### src/rtl/change_dispenser_if.sv
// change_dispenser_if
//   Bundles the credit inputs, the vend/refund requests, the product and
//   coin valid/ack handshakes and the status outputs of change_dispenser.
//   slave  : the dispenser controller (drives handshake valids and status)
//   master : the credit register / mechanism side (drives credit and acks)
//   Optional macro: CHANGE_REFUND_EN adds the refund_req signal.
interface change_dispenser_if;
  logic       state0, state1, state2, state3, state4, state5, state6;
  logic       vend_req;
  logic       prod_valid;
  logic       prod_ack;
  logic       coin_valid;
  logic       coin_ack;
  logic [2:0] coins_left;
  logic       clear_credit;
  logic       insufficient;
  logic       busy;
  logic       fault;
`ifdef CHANGE_REFUND_EN
  logic       refund_req;

  modport slave (
    input  state0, state1, state2, state3, state4, state5, state6,
    input  vend_req, prod_ack, coin_ack, refund_req,
    output prod_valid, coin_valid, coins_left, clear_credit,
    output insufficient, busy, fault
  );

  modport master (
    output state0, state1, state2, state3, state4, state5, state6,
    output vend_req, prod_ack, coin_ack, refund_req,
    input  prod_valid, coin_valid, coins_left, clear_credit,
    input  insufficient, busy, fault
  );
`else
  modport slave (
    input  state0, state1, state2, state3, state4, state5, state6,
    input  vend_req, prod_ack, coin_ack,
    output prod_valid, coin_valid, coins_left, clear_credit,
    output insufficient, busy, fault
  );

  modport master (
    output state0, state1, state2, state3, state4, state5, state6,
    output vend_req, prod_ack, coin_ack,
    input  prod_valid, coin_valid, coins_left, clear_credit,
    input  insufficient, busy, fault
  );
`endif
endinterface

### src/rtl/change_dispenser.sv
// change_dispenser
//   Reader side of the vending credit register. It samples the one-hot credit
//   when a vend is requested, releases the product, returns change one quarter
//   per coin handshake and then pulses clear_credit to return the credit
//   register to S0.
//   Ports:
//     CLK  - system clock, all flops update on the falling edge
//     RES  - asynchronous active-low reset
//     bus  - change_dispenser_if.slave: state0..6, vend_req, prod_valid/ack,
//            coin_valid/ack, coins_left, clear_credit, insufficient, busy,
//            fault (and refund_req when CHANGE_REFUND_EN is defined)
//   Parameter PRICE_QUARTERS: product price in quarters, 1..6.
//   Optional macro CHANGE_REFUND_EN: refund path that returns all credit as
//   coins without releasing a product.
//
//   state  | meaning
//   IDLE   | waiting for vend_req (or refund_req)
//   VEND   | prod_valid high until prod_ack
//   CHANGE | coin_valid high, one quarter per coin_ack
//   DONE   | one-cycle clear_credit pulse
//   FAULT  | credit was not one-hot at sample time; left only by reset
module change_dispenser #(
  parameter int PRICE_QUARTERS = 4
) (
  input logic               CLK,
  input logic               RES,
  change_dispenser_if.slave bus
);

  localparam logic [2:0] PRICE_Q = 3'(PRICE_QUARTERS);

  typedef enum logic [2:0] {
    IDLE   = 3'd0,
    VEND   = 3'd1,
    CHANGE = 3'd2,
    DONE   = 3'd3,
    FAULT  = 3'd4
  } state_t;

  state_t     state;
  logic [6:0] credit;
  logic [2:0] q;
  logic       credit_ok;

  assign credit = {bus.state6, bus.state5, bus.state4, bus.state3,
                   bus.state2, bus.state1, bus.state0};

  assign credit_ok = $onehot(credit);

  // q is only meaningful when credit_ok is set.
  always_comb begin
    q = 3'd0;
    for (int i = 0; i < 7; i++) begin
      if (credit[i]) q = 3'(i);
    end
  end

  always_ff @(negedge CLK or negedge RES) begin
    if (!RES) begin
      state            <= IDLE;
      bus.coins_left   <= 3'd0;
      bus.prod_valid   <= 1'b0;
      bus.coin_valid   <= 1'b0;
      bus.clear_credit <= 1'b0;
      bus.insufficient <= 1'b0;
      bus.busy         <= 1'b0;
      bus.fault        <= 1'b0;
    end else begin
      bus.insufficient <= 1'b0;
      bus.clear_credit <= 1'b0;
      case (state)
        IDLE: begin
          if (bus.vend_req) begin
            if (!credit_ok) begin
              state     <= FAULT;
              bus.fault <= 1'b1;
              bus.busy  <= 1'b1;
            end else if (q < PRICE_Q) begin
              bus.insufficient <= 1'b1;
            end else begin
              // change amount frozen here; later credit changes are ignored
              bus.coins_left <= q - PRICE_Q;
              bus.prod_valid <= 1'b1;
              bus.busy       <= 1'b1;
              state          <= VEND;
            end
          end
`ifdef CHANGE_REFUND_EN
          else if (bus.refund_req) begin
            if (!credit_ok) begin
              state     <= FAULT;
              bus.fault <= 1'b1;
              bus.busy  <= 1'b1;
            end else if (q == 3'd0) begin
              bus.clear_credit <= 1'b1;
              bus.busy         <= 1'b1;
              state            <= DONE;
            end else begin
              bus.coins_left <= q;
              bus.coin_valid <= 1'b1;
              bus.busy       <= 1'b1;
              state          <= CHANGE;
            end
          end
`endif
        end

        VEND: begin
          if (bus.prod_ack) begin
            bus.prod_valid <= 1'b0;
            if (bus.coins_left != 3'd0) begin
              bus.coin_valid <= 1'b1;
              state          <= CHANGE;
            end else begin
              bus.clear_credit <= 1'b1;
              state            <= DONE;
            end
          end
        end

        CHANGE: begin
          if (bus.coin_ack) begin
            bus.coins_left <= bus.coins_left - 3'd1;
            if (bus.coins_left == 3'd1) begin
              bus.coin_valid   <= 1'b0;
              bus.clear_credit <= 1'b1;
              state            <= DONE;
            end
          end
        end

        DONE: begin
          bus.busy <= 1'b0;
          state    <= IDLE;
        end

        FAULT: begin
          bus.fault <= 1'b1;
          bus.busy  <= 1'b1;
        end

        default: begin
          state          <= IDLE;
          bus.coins_left <= 3'd0;
          bus.prod_valid <= 1'b0;
          bus.coin_valid <= 1'b0;
          bus.busy       <= 1'b0;
          bus.fault      <= 1'b0;
        end
      endcase
    end
  end

endmodule

### src/flat_wrapper.sv
// flat-port wrapper written by rule: the top's interface ports become plain ports
module change_dispenser_flat 
#(
  parameter int PRICE_QUARTERS = 4
)
  (CLK, RES, bus_state0, bus_state1, bus_state2, bus_state3, bus_state4, bus_state5, bus_state6, bus_vend_req, bus_prod_ack, bus_coin_ack, bus_prod_valid, bus_coin_valid, bus_coins_left, bus_clear_credit, bus_insufficient, bus_busy, bus_fault);
  change_dispenser_if bus_i ();
  input logic CLK;
  input logic RES;
  input wire logic [$bits(bus_i.state0)-1:0] bus_state0;
  input wire logic [$bits(bus_i.state1)-1:0] bus_state1;
  input wire logic [$bits(bus_i.state2)-1:0] bus_state2;
  input wire logic [$bits(bus_i.state3)-1:0] bus_state3;
  input wire logic [$bits(bus_i.state4)-1:0] bus_state4;
  input wire logic [$bits(bus_i.state5)-1:0] bus_state5;
  input wire logic [$bits(bus_i.state6)-1:0] bus_state6;
  input wire logic [$bits(bus_i.vend_req)-1:0] bus_vend_req;
  input wire logic [$bits(bus_i.prod_ack)-1:0] bus_prod_ack;
  input wire logic [$bits(bus_i.coin_ack)-1:0] bus_coin_ack;
  output wire logic [$bits(bus_i.prod_valid)-1:0] bus_prod_valid;
  output wire logic [$bits(bus_i.coin_valid)-1:0] bus_coin_valid;
  output wire logic [$bits(bus_i.coins_left)-1:0] bus_coins_left;
  output wire logic [$bits(bus_i.clear_credit)-1:0] bus_clear_credit;
  output wire logic [$bits(bus_i.insufficient)-1:0] bus_insufficient;
  output wire logic [$bits(bus_i.busy)-1:0] bus_busy;
  output wire logic [$bits(bus_i.fault)-1:0] bus_fault;
  assign bus_i.state0 = bus_state0;
  assign bus_i.state1 = bus_state1;
  assign bus_i.state2 = bus_state2;
  assign bus_i.state3 = bus_state3;
  assign bus_i.state4 = bus_state4;
  assign bus_i.state5 = bus_state5;
  assign bus_i.state6 = bus_state6;
  assign bus_i.vend_req = bus_vend_req;
  assign bus_i.prod_ack = bus_prod_ack;
  assign bus_i.coin_ack = bus_coin_ack;
  assign bus_prod_valid = bus_i.prod_valid;
  assign bus_coin_valid = bus_i.coin_valid;
  assign bus_coins_left = bus_i.coins_left;
  assign bus_clear_credit = bus_i.clear_credit;
  assign bus_insufficient = bus_i.insufficient;
  assign bus_busy = bus_i.busy;
  assign bus_fault = bus_i.fault;
  change_dispenser #(.PRICE_QUARTERS(PRICE_QUARTERS)) u_core (.CLK(CLK), .RES(RES), .bus(bus_i));
endmodule
### config.mk
export PLATFORM = asap7
export DESIGN_NAME = change_dispenser_flat
export DESIGN_NICKNAME = d
export VERILOG_FILES = /design/src/rtl/change_dispenser_if.sv /design/src/rtl/change_dispenser.sv /design/src/flat_wrapper.sv
export SDC_FILE = /design/constraint.sdc
export NUM_CORES = 1
export LEC_CHECK = 0
export BUFFER_PORTS_ARGS = -buffer_cell BUFx2_ASAP7_75t_R
export CORE_ASPECT_RATIO = 1.4
export CORE_MARGIN = 1
export CORE_UTILIZATION = 49
export CORNER = BC
export DETAILED_ROUTE_END_ITERATION = 7
export GPL_TIMING_DRIVEN = 0
export PLACE_DENSITY = 0.77
export SLEW_MARGIN = 20
export SYNTH_ARGS = -nofsm -noshare
export SYNTH_HDL_FRONTEND = slang
export SYNTH_SLANG_ARGS = --single-unit
### constraint.sdc
# times in ps, capacitances in fF
create_clock -name CLK -period 161 [get_ports CLK]
set_clock_uncertainty 5 [all_clocks]
set_input_delay 8.05 -clock CLK [delete_from_list [all_inputs] [get_ports CLK]]
set_output_delay 8.05 -clock CLK [all_outputs]
set_load 5 [all_outputs]
### asap7_excerpts/config.mk
# Excerpt of asap7/config.mk
# A value set with ?= is a default, which the design's own settings replace.
export DONT_USE_CELLS          = *x1p*_ASAP7* *xp*_ASAP7*
export DONT_USE_CELLS          += SDF* ICG*
export IO_PLACER_H             ?= M4
export IO_PLACER_V             ?= M5
export MIN_ROUTING_LAYER       ?= M2
export MIN_CLK_ROUTING_LAYER   ?= M4
export MAX_ROUTING_LAYER       ?= M7
### asap7_excerpts/tech.lef
# Excerpt of asap7/lef/asap7_tech_1x_201209.lef
LAYER M2
  TYPE ROUTING ;
  DIRECTION HORIZONTAL ;
  WIDTH 0.018 ;
  PITCH 0.045 0.036 ;
END M2
LAYER M3
  TYPE ROUTING ;
  DIRECTION VERTICAL ;
  PITCH 0.036 ;
  WIDTH 0.018 ;
END M3
LAYER M4
  TYPE ROUTING ;
  DIRECTION HORIZONTAL ;
  PITCH 0.048 ;
  WIDTH 0.024 ;
END M4
LAYER M5
  TYPE ROUTING ;
  DIRECTION VERTICAL ;
  PITCH 0.048 ;
  WIDTH 0.024 ;
END M5
LAYER M6
  TYPE ROUTING ;
  DIRECTION HORIZONTAL ;
  PITCH 0.064 ;
  WIDTH 0.032 ;
END M6
LAYER M7
  TYPE ROUTING ;
  DIRECTION VERTICAL ;
  PITCH 0.064 ;
  WIDTH 0.032 ;
  TYPE ROUTING ;
  DIRECTION VERTICAL ;
END M7
# Excerpt of asap7/lef/asap7sc7p5t_28_R_1x_220121a.lef
SITE asap7sc7p5t
  CLASS CORE ;
  SIZE 0.054 BY 0.270 ;
END asap7sc7p5t
### asap7_excerpts/setRC.tcl
# Excerpt of asap7/setRC.tcl
# Resistance in kohm and capacitance in fF, per um of wire. Final timing uses extracted values instead.
set_layer_rc -layer M2 -resistance 4.62311E-02 -capacitance 1.84542E-01
set_layer_rc -layer M3 -resistance 3.63251E-02 -capacitance 1.53955E-01
set_layer_rc -layer M4 -resistance 2.03083E-02 -capacitance 1.89434E-01
set_layer_rc -layer M5 -resistance 1.93005E-02 -capacitance 1.71593E-01
set_layer_rc -layer M6 -resistance 1.18619E-02 -capacitance 1.76146E-01
set_layer_rc -layer M7 -resistance 1.25311E-02 -capacitance 1.47030E-01
set_wire_rc -signal -resistance 3.23151E-02 -capacitance 1.73323E-01
set_wire_rc -clock -resistance 5.13971E-02 -capacitance 1.44549E-01
### asap7_excerpts/cells.lib
/* An excerpt, not the whole library; the values are those that the flow read. Cells: for some kinds
   of gate, the type with the most total area after synthesis of the first run. All files have the
   units and conditions of the first. Everything else is left out. */
/* asap7/lib/NLDM/asap7sc7p5t_AO_RVT_FF_nldm_211120.lib.gz */
library (asap7sc7p5t_AO_RVT_FF_nldm_211120) {
  delay_model : table_lookup;
  capacitive_load_unit (1,ff);
  leakage_power_unit : "1pW";
  time_unit : "1ps";
  voltage_unit : "1V";
  nom_temperature : 0;
  nom_voltage : 0.77;
  operating_conditions (PVT_0P77V_0C) {
    process : 1;
    temperature : 0;
    voltage : 0.77;
  }
  cell (AO21x1_ASAP7_75t_R) {
    area : 0.08748;
    leakage_power () {
      value : 82.0151;
    }
    pin (Y) {
      direction : output;
      function : "(A1 * A2) + (B)";
    }
    pin (A1) {
      direction : input;
      capacitance : 0.620008;
    }
    pin (A2) {
      direction : input;
      capacitance : 0.634173;
    }
    pin (B) {
      direction : input;
      capacitance : 0.634463;
    }
  }
}
/* asap7/lib/NLDM/asap7sc7p5t_INVBUF_RVT_FF_nldm_220122.lib.gz */
library (asap7sc7p5t_INVBUF_RVT_FF_nldm_211120) {
  cell (INVx1_ASAP7_75t_R) {
    area : 0.04374;
    leakage_power () {
      value : 32.6162;
    }
    pin (Y) {
      direction : output;
      function : "!A";
    }
    pin (A) {
      direction : input;
      capacitance : 0.683716;
    }
  }
}
/* asap7/lib/NLDM/asap7sc7p5t_SEQ_RVT_FF_nldm_220123.lib */
library (asap7sc7p5t_SEQ_RVT_FF_nldm_220123) {
  cell (DFFASRHQNx1_ASAP7_75t_R) {
    area : 0.37908;
    leakage_power () {
      value : 190.671;
    }
    pin (QN) {
      direction : output;
      function : "IQN";
    }
    pin (CLK) {
      direction : input;
      capacitance : 0.503152;
    }
    pin (D) {
      direction : input;
      capacitance : 0.623429;
    }
    pin (RESETN) {
      direction : input;
      capacitance : 0.802909;
    }
    pin (SETN) {
      direction : input;
      capacitance : 1.16446;
    }
    ff (IQN,IQNN) {
      clear : "!SETN";
      clocked_on : "CLK";
      next_state : "!D";
      preset : "!RESETN";
    }
  }
}
* Cells and area after synthesis of the first run, for the excerpt's cell types
** Instances and area
- DFFASRHQNx1 :: number 12, total area 4.549 um^2
- AO21x1 :: number 10, total area 0.875 um^2
- INVx1 :: number 18, total area 0.787 um^2
- types not in the excerpt (27) :: number 63, total area 6.692 um^2
- total :: number 103, total area 12.903 um^2

==> flow_metrics.env, run 1 <==
export IMPL_critPathLaunchType="flip-flop"
export IMPL_p_total_mw=1.10
export IMPL_start_util=0.509
export IMPL_setup_viol=20
export IMPL_ys_types=30
export IMPL_cts_made_buffers=3
export IMPL_r2r_start="u_core.state[2]"
export IMPL_layout_commonest_cell="BUFx3"
export IMPL_arrival_ps=194
export IMPL_post_dp_hpwl_um=194
export IMPL_leakagePower_nw=12.1
export IMPL_drv_cap=0
export IMPL_rsz0062_at_grt="true"
export IMPL_insertion_delay_ps=42
export IMPL_final_cell_mix="BUFx3 (29), INVx1 (23), DFFASRHQNx1 (12), TIEHIx1 (12), AO21x1 (10)"
export IMPL_ys_seq_elements=12
export IMPL_grt_pass1_wl_um=494
export IMPL_power_per_cell_area_nw_per_um2=53800
export IMPL_vdd_ir_drop_max_mv=22.7
export IMPL_grt_ovfl_total=0
export IMPL_avgSynthCellArea_um2=0.125
export IMPL_clock_root_buffer="BUFx2"
export IMPL_avgRoutedWirePerCell_um=1.35
export IMPL_wl_um=288
export IMPL_reg2reg_depth=7
export IMPL_die_y_um=8.07
export IMPL_drive_above_1_share=0.453
export IMPL_drt_iter0_drc=36
export IMPL_ys_seq_area_frac=0.353
export IMPL_rows=22
export IMPL_detail_route_drc_violations=0
export IMPL_viasPerCell=5.56
export IMPL_area_growth_pct=57.7
export IMPL_synth_largest_area_cell="DFFASRHQNx1"
export IMPL_grt_max_degree=13
export IMPL_synth_area_um2=12.9
export IMPL_setup_slack_ps=-45.8
export IMPL_hold_ws_ps=41.9
export IMPL_holdPathEnd="u_core.bus.fault"
export IMPL_clk_pin_slew_ps=9
export IMPL_ctsHoldBuffers=0
export IMPL_numClockSinks=12
export IMPL_synth_top_area_frac=0.353
export IMPL_yosys_top_cells_area="DFFASRHQNx1 (35%), AO21x1 (6.8%), INVx1 (6.1%), AND3x1 (4.1%), OA21x2 (4.0%)"
export IMPL_status="finished with violations"
export IMPL_wl_m4_um=24
export IMPL_hold_viol_final=0
export IMPL_yosysWarnings=1
export IMPL_rr_endpoint="u_core.bus.coins_left[2]"
export IMPL_num_nets_final=183
export IMPL_fp_dieW_um=6.34
export IMPL_drv_slew=0
export IMPL_coreArea_um2=25.3
export IMPL_crit_fanout=2
export IMPL_dieArea_um2=51.1
export IMPL_rrSetupSlack_ps=-28
export IMPL_crit_path_end_kind="output port"
export IMPL_ioPinCount=21
export IMPL_wl_m2_um=86
export IMPL_relSlewSlack=0.876
export IMPL_critPathKind="flip-flop to output port"
export IMPL_tritoncts="done"
export IMPL_wl_m3_um=161
export IMPL_vias=1189
export IMPL_first_global_vias=1170
export IMPL_cp_data_required_time_ps=148
export IMPL_hp_class="flip-flop to flip-flop"
export IMPL_grtUsageTotal=0.0740
export IMPL_failed_checks="negative setup slack"
export IMPL_ant_nets=0
export IMPL_diodes=0
export IMPL_holdPathStages=2
export IMPL_htreeDepth=1
export IMPL_clockBufferDepth=2
export IMPL_gp_congestion=0.494
export IMPL_firstDrtPassIters=3
export IMPL_syn_inst=103
export IMPL_fin_setup_tns_ps=-608
export IMPL_nFillCells=126
export IMPL_worstMarginPinSlew_ps=39.6
export IMPL_portBuffers=20
export IMPL_min_delay_start="u_core.bus.fault"
[flip-flops by register name, summed over array words and instances, names as in the netlist]
name	cells
u_core.bus.coins_left	3
u_core.state	3
u_core.bus.busy	1
u_core.bus.clear_credit	1
u_core.bus.coin_valid	1
u_core.bus.fault	1
u_core.bus.insufficient	1
u_core.bus.prod_valid	1
[worst max-delay path, stage by stage, from the launching register on]
cell	delay, ps
DFFASRHQNx1	42
INVx1	12
BUFx3	18
[metrics by stage]
step            util  area (um^2)  std cells  setup slack, ps
5_1_grt        0.803         20.4        214            -51.2
6_report       0.803         20.4        214            -45.8
3_5_place_dp   0.638         16.2        178            -77.8
4_1_cts        0.767         19.4        206            -46.1
2_1_floorplan      -         13.4        114            -55.1
3_3_place_gp   0.638         16.2        178            -76.4
[power breakdown]
group	switching [mW]	internal (mW)
Clock	0.0749	0.0831
Combinational	0.358	0.380
Sequential	0.0286	0.172
[kinds of logic after synthesis]
| group | after synthesis | synth area share |
|---|---|---|
| AND/OR/NAND/NOR | 28 | 0.197 |
| other | 1 | 0.00339 |
| flip-flops | 12 | 0.353 |
| buffers and inverters | 23 | 0.0983 |
| XOR/XNOR | 3 | 0.0384 |
| AO/OA/AOI/OAI | 36 | 0.311 |
[worst max-delay path by stage]
stage	from	endpoint	slack, ps
after floorplan	bus_state0	u_core.bus.coins_left[1]	-55
after global placement	bus_state1	u_core.bus.coins_left[0]	-76
after detailed placement	bus_state1	u_core.bus.coins_left[1]	-78
after CTS	u_core.bus.coins_left[0]	bus_coins_left[0]	-46
after global routing	u_core.bus.coins_left[2]	bus_coins_left[2]	-51
final	u_core.bus.coins_left[0]	bus_coins_left[0]	-46
[cells in the mapped netlist]
master,number
INVx1,18
DFFASRHQNx1,12
AO21x1,10
AND3x1,6
NOR2x1,5
OA21x2,5
AO32x1,4
NAND2x1,4
OA211x2,4
OAI21x1,4
AND2x2,3
AOI21x1,3
OR3x1,3
OR4x1,3
AOI22x1,2
OR2x2,2
XNOR2x2,2
AND4x1,1
AO21x2,1
AO22x1,1
AO22x2,1
AOI221x1,1
BUFx3,1
BUFx4f,1
BUFx6f,1
INVx2,1
INVx3,1
OR5x1,1
TIEHIx1,1
XNOR2x1,1
[per-layer routing]
layer	global-route usage	vias to the layer above	share of wire
M7	0	-	0
M6	0	0	0
M5	0.0521	0	0.052
M4	0.0243	15	0.083
M3	0.156	73	0.56
M2	0.129	622	0.30
M1	-	479	-
[area by class of cell]
class | count | area (um^2) | area share
inverters | 19 | 1.01 | 0.0494
plain buffers | 3 | 0.437 | 0.0215
flip-flops and latches | 12 | 4.55 | 0.223
well taps | 44 | 1.28 | 0.0630
clock inverters | 12 | 0.525 | 0.0258
multi-input cells | 67 | 7.23 | 0.355
tie cells | 12 | 0.525 | 0.0258
repair buffers | 41 | 4.34 | 0.213
clock buffers | 4 | 0.452 | 0.0222
[timing repair]
| item | CTS | global route |
|---|---|---|
| gates cloned | 0 | 0 |
| setup endpoints to repair | 20 | 20 |
| resized for setup | 42 | 6 |
| pin swaps | 16 | 10 |
| setup buffers | 13 | 9 |
Note: power is estimated with default switching activity, not from simulation.
==> run 2, diff against run 1 <==
--- a/config.mk
+++ b/config.mk
@@ -5,14 +5,15 @@
 export SDC_FILE = /design/constraint.sdc
 export NUM_CORES = 1
 export LEC_CHECK = 0
+export ABC_AREA = 1
 export BUFFER_PORTS_ARGS = -buffer_cell BUFx2_ASAP7_75t_R
 export CORE_ASPECT_RATIO = 1.4
 export CORE_MARGIN = 1
-export CORE_UTILIZATION = 49
+export CORE_UTILIZATION = 51
 export CORNER = BC
 export DETAILED_ROUTE_END_ITERATION = 7
 export GPL_TIMING_DRIVEN = 0
-export PLACE_DENSITY = 0.77
+export PLACE_DENSITY = 0.78
 export SLEW_MARGIN = 20
 export SYNTH_ARGS = -nofsm -noshare
 export SYNTH_HDL_FRONTEND = slang
==> run 2 against run 1 <==
The run still ends with negative setup slack unresolved. Critical endpoint is now bus_coins_left[2]. Cell area up 20%. Largest cell class unchanged. Setup slack got worse by 0.74 ps. Critical path depth unchanged. Combinational power shrank 47%.
==> flow_metrics.env, run 2 <==
export IMPL_worstMarginPinSlew_ps=40.2
export IMPL_ys_seq_area_frac=0.272
export IMPL_synth_largest_area_cell="DFFASRHQNx1"
export IMPL_fp_dieW_um=6.84
export IMPL_power_per_cell_area_nw_per_um2=27400
export IMPL_status="finished with violations"
export IMPL_die_y_um=8.77
export IMPL_top_regs="u_core.bus.coins_left x3, u_core.state x3"
export IMPL_pre_cts_ws_ps=-92.5
export IMPL_wl_um=330
export IMPL_ctsHoldBuffers=0
export IMPL_setup_viol=20
export IMPL_hp_class="primary input to asynchronous set/reset pin"
export IMPL_drt_iter0_drc=28
export IMPL_nFillCells=157
export IMPL_insertion_delay_ps=41
export IMPL_yosys_top_cells_area="DFFASRHQNx1 (27%), NOR2x1 (9.4%), NAND2x1 (8.9%), INVx1 (7.3%), NAND2x2 (7.0%)"
export IMPL_ant_nets=0
export IMPL_m2_usage=0.113
export IMPL_avgSynthCellArea_um2=0.118
export IMPL_drv_slew=0
export IMPL_portBuffers=20
export IMPL_yosysWarnings=1
export IMPL_numClockSinks=12
export IMPL_vdd_ir_drop_max_mv=12.3
export IMPL_gp_congestion=0.517
export IMPL_arrival_ps=195
export IMPL_relSlewSlack=0.874
export IMPL_crit_path_end_kind="output port"
export IMPL_drive_above_1_share=0.417
export IMPL_htreeDepth=1
export IMPL_area_growth_pct=46.8
export IMPL_ys_types=28
export IMPL_grtUsageTotal=0.0703
export IMPL_ys_seq_elements=12
export IMPL_gr_usage_m4=0.0275
export IMPL_grt_pass1_wl_um=532
export IMPL_clock_root_buffer="BUFx2"
export IMPL_rows=24
export IMPL_grt_ovfl_total=0
export IMPL_coreArea_um2=31.1
export IMPL_leakagePower_nw=16.0
export IMPL_async_flop_share=1.00
export IMPL_placed_cells=220
export IMPL_drv_cap=0
export IMPL_grt_busiest_layer="M3"
export IMPL_num_nets_final=224
export IMPL_clockBufferDepth=2
export IMPL_detail_route_drc_violations=0
export IMPL_viasPerCell=5.31
export IMPL_crit_fanout=2
export IMPL_synth_top_area_frac=0.272
export IMPL_post_dp_hpwl_um=245
export IMPL_cp_data_required_time_ps=148
export IMPL_vias=1374
export IMPL_gr_usage_m3=0.155
export IMPL_start_util=0.536
export IMPL_hold_viol_final=0
export IMPL_clk_pin_slew_ps=9
export IMPL_finalNonFillerCells=259
export IMPL_rsz0062_at_grt="true"
export IMPL_ioPinCount=21
export IMPL_critPathKind="flip-flop to output port"
export IMPL_first_global_vias=1348
export IMPL_fin_setup_tns_ps=-723
export IMPL_layout_commonest_cell="INVx1"
export IMPL_failed_checks="negative setup slack"
export IMPL_critPathLaunchType="flip-flop"
export IMPL_tritoncts="done"
export IMPL_firstDrtPassIters=2
export IMPL_setup_slack_ps=-46.6
export IMPL_grt_max_degree=13
export IMPL_final_cell_mix="INVx1 (36), BUFx3 (32), NOR2x1 (14), NAND2x1 (13)"
export IMPL_diodes=0
export IMPL_synth_area_um2=16.7
export IMPL_cts_made_buffers=3
export IMPL_dieArea_um2=59.9
export IMPL_avgRoutedWirePerCell_um=1.27
export IMPL_postLayoutCellArea_um2=24.5
export IMPL_synth_most_common_cell="INVx1"
export IMPL_placed_area_um2=20.2
export IMPL_syn_inst=141
export IMPL_synth_common_cells="INVx1 (28), NOR2x1 (18), NAND2x1 (17)"
export IMPL_ys_flop_type="DFFASRHQNx1"
[run 2: cell types whose count changed in the layout (fill, tap and decap cells not counted), moves of 4 or more]
cell     before  now
AND2x2        3    7
AO21x1       10    4
BUFx6f        8    3
INVx1        23   36
NAND2x1       3   13
NAND2x2       1   12
NOR2x1        5   14
NOR2x2        0    6
OA211x2       4    0
OAI21x1       4   10
[run 2: cell families (layout without fill, tap and decap cells)]
logic type             count (synthesis)  count (layout)  synth area share
flip-flops                            12              12             0.272
XOR/XNOR                               6               6            0.0594
other                                  1              12           0.00262
buffers and inverters                 32              91            0.0873
AO/OA/AOI/OAI                         25              25             0.174
AND/OR/NAND/NOR                       65              65             0.404
[run 2: report_power, final]
part / switching [mW] / leakage, nW / internal, mW
clock: 0.0757 / 0.554 / 0.0831
sequential: 0.0130 / 1.29 / 0.110
combinational: 0.217 / 14.2 / 0.172
total: 0.306 / 16.0 / 0.364
[run 2: layout make-up]
class,count,area [um^2],area share
clock buffers,4,0.452,0.0184
multi-input cells,96,11.2,0.458
clock inverters,12,0.525,0.0214
repair buffers,44,4.36,0.178
well taps,48,1.40,0.0571
flip-flops and latches,12,4.55,0.186
inverters,31,1.47,0.0601
tie cells,12,0.525,0.0214
[run 2: timing repair]
action | 4_1_cts | 5_1_grt
setup endpoints to repair | 20 | 20
pin swaps | 19 | 17
setup buffers | 17 | 7
resized for setup | 34 | 5
[run 2: worst paths after layout]
kind | slack (ps) | depth (start not counted) | endpoint | startpoint
min in group CLK | 47 | 2 | u_core.bus.fault | u_core.bus.fault
worst min-delay path | 44 | 1 | u_core.bus.busy | RES
worst max register to register | -38 | 8 | u_core.bus.coins_left[1] | u_core.state[1]
worst min register to register | 47 | 2 | u_core.bus.fault | u_core.bus.fault
worst max-delay path | -47 | 2 | bus_coins_left[2] | u_core.bus.coins_left[2]
max in group asynchronous | 93 | 1 | u_core.bus.coins_left[0] | RES
[run 2: per-layer routing]
metal | part of all wire | routed length (um)
M2 | 0.28 | 92
M5 | 0.058 | 19
M3 | 0.56 | 184
M4 | 0.11 | 35
M6 | 0 | 0
M7 | 0 | 0
[run 2: critical path: stages (launching register included)]
cell and delay, ps:
DFFASRHQNx1 46, INVx2 11, BUFx6f 15
[run 2: through the flow]
stage / utilization / total power [mW] / hold slack [ps]
after floorplan: - / 0.402 / 49.3
after global placement: 0.648 / 0.449 / 40.7
after detailed placement: 0.648 / 0.451 / 40.8
after CTS: 0.758 / 0.648 / 44.5
after global routing: 0.787 / 0.696 / 43.2
final: 0.787 / 0.671 / 43.8
==> run 3, diff against run 2 <==
--- a/config.mk
+++ b/config.mk
@@ -5,15 +5,14 @@
 export SDC_FILE = /design/constraint.sdc
 export NUM_CORES = 1
 export LEC_CHECK = 0
-export ABC_AREA = 1
 export BUFFER_PORTS_ARGS = -buffer_cell BUFx2_ASAP7_75t_R
 export CORE_ASPECT_RATIO = 1.4
 export CORE_MARGIN = 1
-export CORE_UTILIZATION = 51
+export CORE_UTILIZATION = 49
 export CORNER = BC
 export DETAILED_ROUTE_END_ITERATION = 7
 export GPL_TIMING_DRIVEN = 0
-export PLACE_DENSITY = 0.78
+export PLACE_DENSITY_LB_ADDON = 0.1
 export SLEW_MARGIN = 20
 export SYNTH_ARGS = -nofsm -noshare
 export SYNTH_HDL_FRONTEND = slang
==> run 3 against run 2 <==
The run still ends with negative setup slack unresolved. Global-route usage hardly changed. Setup slack worse by 0.30 ps. Final cell count is 18% lower. First-iteration DRC count is 50% lower. Clock-buffer cell count stayed put. Sequential share of layout area is 3.5 points higher. Combinational power is 87% higher. Non-clock buffer count is 1 lower. Cell area is 16% lower.
==> flow_metrics.env, run 3 (synthesis gave the netlist of run 1 again) <==
export IMPL_dieArea_um2=51.1
export IMPL_firstDrtPassIters=3
export IMPL_drive_above_1_share=0.456
export IMPL_hp_class="flip-flop to flip-flop"
export IMPL_cts_made_buffers=3
export IMPL_wl_m4_um=20
export IMPL_grt_max_degree=13
export IMPL_arrival_ps=195
export IMPL_setup_viol=20
export IMPL_setup_slack_ps=-46.9
export IMPL_worstMarginPinSlew_ps=39.1
export IMPL_grtUsageTotal=0.0703
export IMPL_drv_cap=0
export IMPL_avgRoutedWirePerCell_um=1.42
export IMPL_max_stage_delay_ps=47
export IMPL_vdd_ir_drop_max_mv=23.1
export IMPL_leakagePower_nw=12.4
export IMPL_start_util=0.509
export IMPL_fp_dieW_um=6.34
export IMPL_ioPinCount=21
export IMPL_relSlewSlack=0.878
export IMPL_drv_slew=0
export IMPL_tritoncts="done"
export IMPL_crit_chain="INVx2 -> BUFx6f"
export IMPL_p_seq_frac=0.185
export IMPL_crit_path_end_kind="output port"
export IMPL_critPathLaunchType="flip-flop"
export IMPL_first_global_vias=1181
export IMPL_wl_um=303
export IMPL_post_dp_hpwl_um=195
export IMPL_gp_congestion=0.483
export IMPL_ant_nets=0
export IMPL_htreeDepth=1
export IMPL_diodes=0
export IMPL_nFillCells=125
export IMPL_status="finished with violations"
export IMPL_wl_m3_um=168
export IMPL_clockBufferDepth=2
export IMPL_power_per_cell_area_nw_per_um2=52600
export IMPL_p_switching_uw=458
export IMPL_cp_data_required_time_ps=148
export IMPL_insertion_delay_ps=40
export IMPL_wl_m2_um=100
export IMPL_sw_frac_of_total=0.422
export IMPL_coreArea_um2=25.3
export IMPL_crit_fanout=2
export IMPL_power_frac_comb=0.671
export IMPL_cpMaxStageDelayCell="DFFASRHQNx1"
export IMPL_area_growth_pct=59.8
export IMPL_multi_input_area_um2=7.32
export IMPL_num_nets_final=182
export IMPL_final_cell_mix="BUFx3 (27), INVx1 (25), DFFASRHQNx1 (12), TIEHIx1 (12), AO21x1 (10)"
export IMPL_layout_commonest_cell="BUFx3"
export IMPL_ctsHoldBuffers=0
export IMPL_die_y_um=8.07
export IMPL_critPathKind="flip-flop to output port"
export IMPL_grt_ovfl_total=0
export IMPL_intPower_uw=626
export IMPL_drt_iter0_drc=14
export IMPL_failed_checks="negative setup slack"
export IMPL_clock_root_buffer="BUFx2"
export IMPL_portBuffers=20
export IMPL_clk_pin_slew_ps=9
export IMPL_viasPerCell=5.58
export IMPL_hold_ws_ps=41.7
export IMPL_vias=1189
export IMPL_rows=22
export IMPL_rsz0062_at_grt="true"
export IMPL_pwr_share_clk=0.144
export IMPL_grt_pass1_wl_um=468
export IMPL_detail_route_drc_violations=0
export IMPL_numClockSinks=12
export IMPL_pre_cts_ws_ps=-78.1
export IMPL_hold_viol_final=0
export IMPL_top_regs="u_core.bus.coins_left x3, u_core.state x3"
export IMPL_seq_area_um2=4.55
## run 3: cell count changes in the layout (fill, tap and decap cells not counted), moves of 4 or more
| cell | change |
|---|---|
| OA211x2 | +4 |
| OAI21x1 | -6 |
| AND2x2 | -4 |
| INVx2 | -4 |
| AO21x1 | +6 |
| BUFx3 | -5 |
| NOR2x2 | -5 |
| INVx1 | -11 |
| NOR2x1 | -10 |
| NAND2x1 | -10 |
| NAND2x2 | -11 |
## run 3: final cells by class
class	instances	area share
Buffer	3	0.0184
Clock buffer	4	0.0219
Clock inverter	12	0.0255
Inverter	19	0.0488
Multi-Input combinational cell	67	0.355
Sequential cell	12	0.221
Tap cell	44	0.0622
Tie cell	12	0.0255
Timing Repair Buffer	40	0.222
## run 3: layer usage
layer / up-vias / track usage / share of wire
M7: - / 0 / 0
M6: 0 / 0 / 0
M5: 0 / 0.0472 / 0.046
M4: 21 / 0.0267 / 0.066
M3: 57 / 0.149 / 0.55
M2: 634 / 0.120 / 0.33
M1: 477 / - / -
## run 3: worst paths after layout
path | end | slack [ps] | cells after the start | start
worst max register to register | u_core.bus.prod_valid | -28 | 7 | u_core.state[1]
worst min-delay path | u_core.bus.fault | 42 | 2 | u_core.bus.fault
max in group asynchronous | u_core.bus.prod_valid | 94 | 1 | RES
min in group asynchronous | u_core.bus.coin_valid | 45 | 1 | RES
worst max-delay path | bus_coins_left[2] | -47 | 2 | u_core.bus.coins_left[2]
worst min register to register | u_core.bus.fault | 42 | 2 | u_core.bus.fault
## run 3: power by group through the flow
stage | Clock [mW] | Sequential (mW) | Combinational [mW]
after floorplan | 0.0240 | 0.214 | 0.465
after global placement | 0.0240 | 0.218 | 0.543
after detailed placement | 0.0240 | 0.220 | 0.545
after CTS | 0.156 | 0.199 | 0.662
after global routing | 0.167 | 0.204 | 0.754
final | 0.156 | 0.201 | 0.728
## run 3: metrics by stage
stage          total power, mW  std cells  area (um^2)  utilization  setup TNS, ps
2_1_floorplan            0.704        114         13.4            -           -525
3_3_place_gp             0.785        178         16.2        0.638           -799
3_5_place_dp             0.789        178         16.2        0.638           -816
4_1_cts                   1.02        205         19.5        0.769           -613
5_1_grt                   1.12        213         20.6        0.814           -693
6_report                  1.08        213         20.6        0.814           -648
## run 3: what timing repair did
| action | CTS | global route |
|---|---|---|
| gates resized for setup | 44 | 7 |
| gates cloned | 0 | 0 |
| pin swaps | 16 | 13 |
| endpoints found under the setup margin | 20 | 20 |
| setup buffers | 12 | 9 |
## run 3: worst max-delay path, delay by kind of cell (launching register included)
kind / cells / cell delay [ps]
buffers and inverters: 2 / 26
flip-flops: 1 / 47
